==> config.mk <==
export PLATFORM = ihp-sg13g2
export DESIGN_NAME = inta_sequencer
export DESIGN_NICKNAME = d
export VERILOG_FILES = /design/src/rtl/inta_sequencer.sv
export SDC_FILE = /design/constraint.sdc
export NUM_CORES = 1
export LEC_CHECK = 0
export ABC_CLOCK_PERIOD_IN_PS = 1100
export BUFFER_PORTS_ARGS = -buffer_cell sg13g2_buf_2
export CORE_AREA = 18 18 104 107
export DETAILED_ROUTE_END_ITERATION = 12
export DIE_AREA = 0 0 122 125
export PLACE_DENSITY_LB_ADDON = 0.3
export SLEW_MARGIN = 15
export SYNTH_ARGS = -nofsm -noshare
export SYNTH_HDL_FRONTEND = slang
export SYNTH_SLANG_ARGS = --single-unit
==> constraint.sdc <==
create_clock -name clk -period 1.1 [get_ports clk]
set_clock_uncertainty 0.15 [all_clocks]
set_input_delay 0.11 -clock clk [delete_from_list [all_inputs] [get_ports clk]]
set_output_delay 0.11 -clock clk [all_outputs]
set_load 0.02 [all_outputs]
==> src/rtl/inta_sequencer.sv <==
// Processor-side 8259 interrupt-acknowledge sequencer: drives the INTA_N pulse train,
// captures the PIC data bytes and presents the vector. Optional macro CALL_CHECK_EN.
module inta_sequencer #(
  parameter int PULSE_W = 2,
  parameter int GAP_W   = 1
) (
  input  logic        clk,
  input  logic        reset,
  input  logic        INT,
  input  logic        enable,
  input  logic        mode_8086,
  input  logic [7:0]  D,
  output logic        INTA_N,
  output logic        busy,
  output logic        vector_valid,
  output logic [15:0] vector,
  input  logic        vector_ack,
  output logic        opcode_err
);

  localparam int CNT_MAX = (PULSE_W > GAP_W) ? PULSE_W : GAP_W;
  localparam int CNT_W   = (CNT_MAX > 1) ? $clog2(CNT_MAX) : 1;
  localparam logic [CNT_W-1:0] PULSE_LAST = CNT_W'(PULSE_W - 1);
  localparam logic [CNT_W-1:0] GAP_LAST   = CNT_W'(GAP_W - 1);

  typedef enum logic [1:0] {IDLE, PULSE, GAP, VALID} state_t;

  state_t           state;
  logic [1:0]       pulse_num;
  logic [CNT_W-1:0] width_cnt;
  logic             mode_lat;
  logic [7:0]       lo_byte;
  logic             last_pulse;

  // 8086 acknowledges with two pulses, 8080 with three
  assign last_pulse = mode_lat ? (pulse_num == 2'd1) : (pulse_num == 2'd2);

  always_ff @(posedge clk or posedge reset) begin
    if (reset) begin
      state        <= IDLE;
      pulse_num    <= 2'd0;
      width_cnt    <= '0;
      mode_lat     <= 1'b0;
      lo_byte      <= 8'h00;
      INTA_N       <= 1'b1;
      busy         <= 1'b0;
      vector_valid <= 1'b0;
      vector       <= 16'h0000;
`ifdef CALL_CHECK_EN
      opcode_err   <= 1'b0;
`endif
    end else begin
      case (state)
        IDLE: begin
          if (INT && enable) begin
            state     <= PULSE;
            pulse_num <= 2'd0;
            width_cnt <= '0;
            mode_lat  <= mode_8086;
            INTA_N    <= 1'b0;
            busy      <= 1'b1;
`ifdef CALL_CHECK_EN
            opcode_err <= 1'b0;
`endif
          end
        end
        PULSE: begin
          if (width_cnt == PULSE_LAST) begin
            width_cnt <= '0;
            INTA_N    <= 1'b1;
            // D is sampled on the last edge INTA_N is still low
            case (pulse_num)
              2'd0: begin
`ifdef CALL_CHECK_EN
                if (!mode_lat && (D != 8'hCD))
                  opcode_err <= 1'b1;
`endif
              end
              2'd1: begin
                lo_byte <= D;
                if (mode_lat)
                  vector <= {8'h00, D};
              end
              default: vector <= {D, lo_byte};
            endcase
            if (last_pulse) begin
              state        <= VALID;
              busy         <= 1'b0;
              vector_valid <= 1'b1;
            end else begin
              state <= GAP;
            end
          end else begin
            width_cnt <= width_cnt + 1'b1;
          end
        end
        GAP: begin
          if (width_cnt == GAP_LAST) begin
            state     <= PULSE;
            width_cnt <= '0;
            pulse_num <= pulse_num + 2'd1;
            INTA_N    <= 1'b0;
          end else begin
            width_cnt <= width_cnt + 1'b1;
          end
        end
        VALID: begin
          if (vector_ack) begin
            vector_valid <= 1'b0;
            state        <= IDLE;
          end
        end
        default: state <= IDLE;
      endcase
    end
  end

`ifndef CALL_CHECK_EN
  assign opcode_err = 1'b0;
`endif

endmodule

==> out/metrics.yaml, run 1 <==
drt_iter0_drc: 106
antenna_left: 0
slew_headroom_pct: 92.2
place_hpwl_um: 4060
grt-ovfl-total: 0
synth_top_area_share_pct: 56.2
layout-drive-gt1-share_pct: 24.8
final_cells: 218
synth_area_um2: 2880
yosysWarningCount: 1
p_leak_nw: 259
post-place-ws_ps: 35.5
place_area_um2: 3250
cts.reportedPaths.clkPinSlew_ps: 40
chipWidth_um: 122
start_util_pct: 38.7
antenna_found_initial: 0
grt_pass1_wl_um: 8780
die_h_um: 125
wire_per_inst_um: 24.7
synth_seq_cells: 33
cts_sinks: 33
fin_area_um2: 3620
ys_seq_area_share_pct: 56.2
area_growth_pct: 25.9
die_area_um2: 15300
grt_pass1_vias: 1359
antenna_cells: 0
synthFlopType: "dfrbpq_1"
ir_worst_vdd_v: 0.0119
run_status: "completed"
clkLatencyLatePin_ps: 220
post-cts-setup-buffers: 0
fmax_mhz: 941
synth_largest_area_cell: "dfrbpq_1"
dr.pass1.iters: 4
finalCritPeriodShare_pct: 96.6
vias_per_cell: 5.75
synthDistinctLibCells: 25
power_mw: 5.16
cts_tree: "built"
fin_util_pct: 48.8
postSynthCellCount: 141
required_ps: 1050
grt_max_degree: 9
p_per_area_nw_per_um2: 1420
synth_area_leaders: "dfrbpq_1 (56%), mux2_1 (17%), o21ai_1 (5.7%), nand4_1 (3.0%), inv_1 (2.5%)"
io_buffers: 32
syn_area_per_cell_um2: 20.4
critPathMaxFanout: 5
vias: 1253
cap_violations: 0
metal2Wirelength_um: 2820
drv_slew: 0
htreeDepth: 3
rsz0062_at_grt: "true"
dp_cells: 190
fin_setup_tns_ps: 0
tap_cells: 0
min-delay-path-class: "input pin to async pin"
core_um2: 7430
io_pins: 34
drc: 0
grt_usage_pct: 5.28
wl_metal3_um: 2510
setup_viol: 0
tightest_slew_ps: 195
syn_nets: 155
post-route-min-period_ps: 1060
metal4_length_um: 66
cts_root_buf: "buf_4"
synth.most_common_cell: "dfrbpq_1"
start_kind: "flip-flop"
gp_congestion: 0.473
drv_fanout: 0
clk_path_buf_depth: 2
crit_type: "flip-flop to flip-flop"
numCtsBuffers: 9
end_kind: "flip-flop"
hold_violations: 0
finalNetCount: 227
wl_um: 5390
cp.arrival_ps: 1020
synthTopCellsByCount: "dfrbpq_1 (33), mux2_1 (27), o21ai_1 (18)"
holdWs_ps: 93.9
rrSetupSlack_ps: 40
setup_ws_ps: 37.1
rows: 23
==> final cells by class <==
| class | instances | area, um^2 |
|---|---|---|
| clock buffers | 9 | 131 |
| clock inverters | 7 | 38.1 |
| fillers | 436 | 3800 |
| inverters | 13 | 70.8 |
| multi-input cells | 84 | 1040 |
| flip-flops and latches | 33 | 1620 |
| tie cells | 1 | 7.26 |
| repair buffers | 71 | 719 |
==> where the power goes <==
part	internal [mW]	total, mW	switching, mW
Sequential	2.46	2.68	0.224
Combinational	0.947	1.85	0.900
Clock	0.319	0.628	0.309
==> cell usage in the layout, fill, tap and decap left out, drive strengths merged <==
cell type	count
a21oi	4
a221oi	1
a22oi	1
and2	3
and4	1
buf	68
dfrbpq	33
dlygate4sd3	12
inv	20
mux2	27
nand2	5
nand2b	3
nand3	1
nand3b	3
nand4	8
nor2	3
nor2b	4
nor3	1
o21ai	18
or2	1
tielo	1
==> worst max-delay path: stages, from the launching register on <==
cell and delay [ps]:
dfrbpq_1 200, nor2b_2 110, and4_1 170, buf_2 130, mux2_1 180
==> final timing paths <==
| check | endpoint | cells past startpoint | start |
|---|---|---|---|
| worst max-delay path | lo_byte[2] | 4 | state[0] |
| worst min-delay path | lo_byte[0] | 2 | reset |
| worst max register to register | lo_byte[2] | 4 | state[0] |
| worst min register to register | busy | 2 | busy |
| max in group asynchronous | vector[1] | 3 | reset |
| min in group clk | busy | 2 | busy |
==> cells by family (layout without fill, tap and decap cells) <==
kind of cell / count (synthesis) / in the layout / synth area share (%)
buffers and inverters: 23 / 100 / 7.50
DFF: 33 / 33 / 56.2
other: 1 / 1 / 0.252
and+or+nand+nor: 33 / 33 / 11.2
muxes: 27 / 27 / 17.0
AOI/OAI and AO/OA: 24 / 24 / 7.82
==> per-layer routing <==
metal | track usage [%] | share of wire [%]
Metal2 | 12.8 | 52
Metal5 | 0 | 0
Metal3 | 8.70 | 47
Metal4 | 0 | 1.2
==> timing repair <==
action,CTS,global route
setup endpoints to repair,0,20
resized for setup,0,3
hold buffers,12,0
endpoints found under the hold margin,19,0
==> state kept, by name, indices dropped and copies added, names as in the netlist <==
name          count
vector           16
lo_byte           8
pulse_num         2
state             2
INTA_N            1
busy              1
mode_lat          1
vector_valid      1
width_cnt         1
Power figures use the tool's default switching activity.
==> inputs of run 2 (changes only) <==
ABC_AREA = 1   (was default)
ABC_CLOCK_PERIOD_IN_PS = 1000   (was 1100)
clock period = 1 ns   (was 1.1 ns; I/O delays follow)
==> out/metrics.yaml, run 2 <==
p_seq_share_pct: 52.8
p_comb_share_pct: 34.6
fmax_mhz: 921
finalNetCount: 288
drc: 0
clkLatencyLatePin_ps: 230
synthFlopType: "dfrbpq_1"
vias_per_cell: 4.97
largestRegisters: "vector (16), lo_byte (8)"
vias: 1388
p_switching_mw: 1.56
largest_register_ffs: 16
min_path_cells: 4
reg2reg_from: "state[0]"
cp_cell_sequence: "inv_4 -> nor2_2 -> nand2_2 -> nor2_2 -> buf_8 -> buf_16 -> nand3_1 -> o21ai_1"
violations: "negative setup slack"
cts.reportedPaths.clkPinSlew_ps: 40
cap_violations: 0
die_area_um2: 15300
dr.pass1.iters: 4
synth_top_area_share_pct: 56.9
drt_iter0_drc: 53
die_h_um: 125
p_int_mw: 3.83
crit_top_cell: "nor2_2"
setup_viol: 23
critPathMaxFanout: 6
cts_tree: "built"
rsz0062_at_grt: "true"
synth_largest_area_cell: "dfrbpq_1"
numCtsBuffers: 9
cts_sinks: 33
antenna_found_initial: 0
syn_nets: 196
antenna_left: 0
cts_root_buf: "buf_4"
hold_violations: 0
regMostFlops: "vector"
start_util_pct: 38.3
crit_type: "flip-flop to flip-flop"
post-place-ws_ps: -71.1
synth.most_common_cell: "dfrbpq_1"
seqCellArea_um2: 1620
crit_family: "simple AND/OR/NAND/NOR gates"
ir_worst_vdd_v: 0.00752
slew_headroom_pct: 92.4
htreeDepth: 3
post-route-min-period_ps: 1090
cp.arrival_ps: 1020
wire_per_inst_um: 18.8
chipWidth_um: 122
multi_input_area_um2: 965
fin_setup_tns_ps: -617
area_growth_pct: 36.9
start_kind: "flip-flop"
grt_pass1_wl_um: 8060
p_per_area_nw_per_um2: 1390
worst_path_largest_cell_delay_ps: 200
switching_share_pct: 29.0
layout-drive-gt1-share_pct: 25.8
grt_pass1_vias: 1440
core_um2: 7430
io_pins: 34
postSynthCellCount: 182
run_status: "finished, violations left"
wl_um: 5250
r2r_cells: 8
crit_cells: 8
setup_ws_ps: -85.7
place_hpwl_um: 3740
gp_congestion: 0.486
timing.critical_path.buf_inv: 3
holdCritStartpoint: "INT"
ys_seq_area_share_pct: 56.9
synth_area_um2: 2840
required_ps: 940
tightest_slew_ps: 190
min-delay-path-class: "input pin to flip-flop"
crit_slowest_cell: "dfrbpq_2"
grt_max_degree: 9
tap_cells: 0
fillers: 437
io_buffers: 32
final_common_cell: "buf_2"
syn_area_per_cell_um2: 15.6
rows: 23
p_leak_nw: 245
grt_usage_pct: 4.85
drv_fanout: 0
synthDistinctLibCells: 19
synth_area_leaders: "dfrbpq_1 (57%), nand2_1 (7.7%), a21oi_1 (7.0%), o21ai_1 (6.7%), nor2_1 (5.6%)"
clk_path_buf_depth: 2
grt-ovfl-total: 0
finalCritPeriodShare_pct: 109
cp-startpoint: "state[0]"
end_kind: "flip-flop"
clockPowerShare_pct: 12.7
yosysWarningCount: 1
synth_seq_cells: 33
synthTopCellsByCount: "dfrbpq_1 (33), nand2_1 (30), inv_1 (27)"
layout_common_cells: "buf_2 (40), inv_1 (32), dfrbpq_1 (31)"
antenna_cells: 0
drv_slew: 0
run 2: cell count changes in the layout (fill, tap and decap cells not counted), moves of 7 or more:
cell	delta
nand3_1	+7
a21oi_1	+16
inv_1	+12
buf_1	+12
mux2_1	-26
nand2_1	+24
nor2_1	+18
run 2: routing by layer:
| metal | part of all wire [%] | wire length [um] | vias up | track usage (%) |
|---|---|---|---|---|
| Metal5 | 0 | 0 | - | 0 |
| Metal3 | 43 | 2240 | 4 | 7.35 |
| Metal2 | 57 | 2990 | 588 | 12.5 |
| Metal1 | - | - | 796 | - |
| Metal4 | 0.25 | 13 | 0 | 0 |
run 2: cells by family (layout without fill, tap and decap cells):
group,Yosys count,count (layout),synth area share (%)
simple gates,67,67,18.4
other cells,1,1,0.255
buf+inv,36,133,9.70
mux,1,1,0.638
compound gates,44,44,14.1
flops,33,33,56.9
run 2: worst register-to-register path, stage by stage (launching register included):
cell and delay (ps):
dfrbpq_2 200, inv_4 30, nor2_2 80, nand2_2 70, nor2_2 80, buf_8 100, buf_16 70, nand3_1 100
o21ai_1 80
run 2: final timing paths:
path	to	slack (ps)
max	vector[15]	-90
min	width_cnt	50
max reg2reg	vector[15]	-90
min reg2reg	vector_valid	130
max in group asynchronous	lo_byte[7]	500
min in group asynchronous	pulse_num[1]	80
run 2: layout make-up:
class | count | area share [%]
Clock buffer | 9 | 3.36
Multi-Input combinational cell | 112 | 24.8
Timing Repair Buffer | 89 | 24.9
Inverter | 28 | 4.15
Sequential cell | 33 | 41.6
Clock inverter | 7 | 0.979
Tie cell | 1 | 0.186
run 2: power by group through the flow:
stage,Sequential (mW),Combinational (mW),Clock (mW)
2_1_floorplan,3.03,0.846,0
3_3_place_gp,2.86,1.58,0
3_5_place_dp,2.87,1.59,0
4_1_cts,2.85,1.75,0.705
5_1_grt,2.89,2.09,0.756
6_report,2.84,1.86,0.682
run 2: timing repair:
item / in CTS / in global routing
hold buffers: 10 / 0
setup buffers: 10 / 9
pin swaps: 3 / 5
gates resized for setup: 9 / 18
hold endpoints to repair: 22 / 0
endpoints found under the setup margin: 25 / 31
run 2: per-stage QoR:
| step | power (mW) | cell area (um^2) | hold slack [ps] | util [%] | std cells |
|---|---|---|---|---|---|
| 4_1_cts | 5.30 | 3760 | 46.9 | 50.7 | 274 |
| 2_1_floorplan | 3.88 | 2850 | 53.1 | - | 182 |
| 3_5_place_dp | 4.47 | 3270 | 132 | 44.0 | 239 |
| 5_1_grt | 5.74 | 3890 | 40.3 | 52.4 | 279 |
| 3_3_place_gp | 4.44 | 3270 | 128 | 44.0 | 239 |
| 6_report | 5.39 | 3890 | 51.7 | 52.4 | 279 |
==> inputs of run 3 (changes only) <==
--- a/constraint.sdc
+++ b/constraint.sdc
@@ -4,2 +4,2 @@
 set_output_delay 0.1 -clock clk [all_outputs]
-set_load 0.02 [all_outputs]
+set_load 0.1 [all_outputs]
==> out/metrics.yaml, run 3 (same netlist as run 2, synthesis figures left out) <==
cts_sinks: 33
end_kind: "flip-flop"
run_status: "finished, violations left"
regMostFlops: "vector"
r2r_cells: 6
final_cells: 274
grt_max_degree: 9
htreeDepth: 3
area_growth_pct: 42.5
dr.pass1.iters: 4
vias_per_cell: 5.20
largest_register_ffs: 16
cts_root_buf: "buf_4"
ir_worst_vdd_v: 0.0150
post-place-ws_ps: -54.5
required_ps: 940
numCtsBuffers: 9
finalNetCount: 283
critPathMaxFanout: 4
finalCritPeriodShare_pct: 105
worst_path_largest_cell_delay_ps: 200
tap_cells: 0
fmax_mhz: 952
clk_path_buf_depth: 2
power_mw: 6.61
final_common_cell: "buf_2"
setup_ws_ps: -50.2
die_h_um: 125
min-delay-path-class: "input pin to flip-flop"
cp_cell_sequence: "inv_4 -> nor2_2 -> buf_1 -> nand4_1 -> buf_2 -> o21ai_1"
p_per_area_nw_per_um2: 1630
antenna_found_initial: 0
layout_common_cells: "buf_2 (43), inv_1 (33), dfrbpq_1 (29)"
dp_cells: 240
start_kind: "flip-flop"
chipWidth_um: 122
multi_input_area_um2: 1050
p_leak_nw: 238
reg2reg_from: "state[0]"
core_um2: 7430
holdWs_ps: 57.0
die_area_um2: 15300
cts.reportedPaths.clkPinSlew_ps: 40
wl_um: 5250
place_hpwl_um: 3790
tightest_slew_ps: 220
seqCellArea_um2: 1620
cp.arrival_ps: 990
cp-endpoint: "lo_byte[1]"
setup_viol: 20
slew_headroom_pct: 91.2
io_pins: 34
antenna_cells: 0
grt_pass1_vias: 1479
grt-ovfl-total: 0
rows: 23
drv_fanout: 0
hold_violations: 0
gp_congestion: 0.484
rsz0062_at_grt: "true"
layout-drive-gt1-share_pct: 36.9
rrSetupSlack_ps: -50
antenna_left: 0
cts_tree: "built"
post-route-min-period_ps: 1050
drt_iter0_drc: 84
fillers: 435
fin_util_pct: 54.5
vias: 1426
grt_usage_pct: 4.86
drc: 0
cp-startpoint: "state[0]"
wire_per_inst_um: 19.2
grt_pass1_wl_um: 8200
reg2reg_to: "lo_byte[1]"
crit_type: "flip-flop to flip-flop"
largestRegisters: "vector (16), lo_byte (8)"
io_buffers: 32
start_util_pct: 38.3
crit_slowest_cell: "dfrbpq_2"
violations: "negative setup slack"
drv_slew: 0
cap_violations: 0
clkLatencyLatePin_ps: 230
## run 3: area by class of cell
class / instances / share of cell area (%)
Clock buffer: 9 / 3.22
Clock inverter: 7 / 0.940
Inverter: 28 / 3.94
Multi-Input combinational cell: 112 / 25.8
Sequential cell: 33 / 40.1
Tie cell: 1 / 0.179
Timing Repair Buffer: 84 / 25.8
## run 3: critical path: cells and delay by family, from the launching register on
family	cells	cell delay [ps]
AO/OA/AOI/OAI	1	100
flip-flops	1	200
AND/OR/NAND/NOR	2	220
buffers and inverters	3	250
## run 3: how the worst min path moves through the flow
stage	start	endpoint	slack, ps	depth (start not counted)
floorplan	D[7]	vector[15]	50	2
finish	INT	width_cnt	60	4
global route	INT	width_cnt	70	4
CTS	INT	width_cnt	40	4
detailed placement	D[3]	vector[11]	130	3
global placement	D[7]	vector[15]	130	3
## run 3: power by group
group / internal (mW) / total [mW] / switching, mW
combinational: 1.00 / 3.06 / 2.06
clock: 0.350 / 0.688 / 0.337
sequential: 2.63 / 2.86 / 0.226
total: 3.99 / 6.61 / 2.62
## run 3: repair_timing
| action | CTS | global route |
|---|---|---|
| endpoints found under the hold margin | 24 | 0 |
| pin swaps | 2 | 5 |
| gates cloned | 0 | 0 |
| setup buffers | 6 | 1 |
| resized for setup | 9 | 44 |
| hold buffers | 11 | 0 |
| endpoints found under the setup margin | 26 | 29 |
## run 3: metrics by stage
step	TNS (ps)	cell area, um^2
3_5_place_dp	-639	3310
4_1_cts	-315	3780
6_report	-474	4050
2_1_floorplan	-270	2850
5_1_grt	-2250	4050
3_3_place_gp	-183	3310
## run 3: layer usage
| layer | vias up | routed length (um) | track usage, % | share of wire, % |
|---|---|---|---|---|
| Metal1 | 784 | - | - | - |
| Metal3 | 6 | 2180 | 7.54 | 42 |
| Metal5 | - | 0 | 0 | 0 |
| Metal4 | 0 | 17 | 0 | 0.32 |
| Metal2 | 636 | 3050 | 12.4 | 58 |
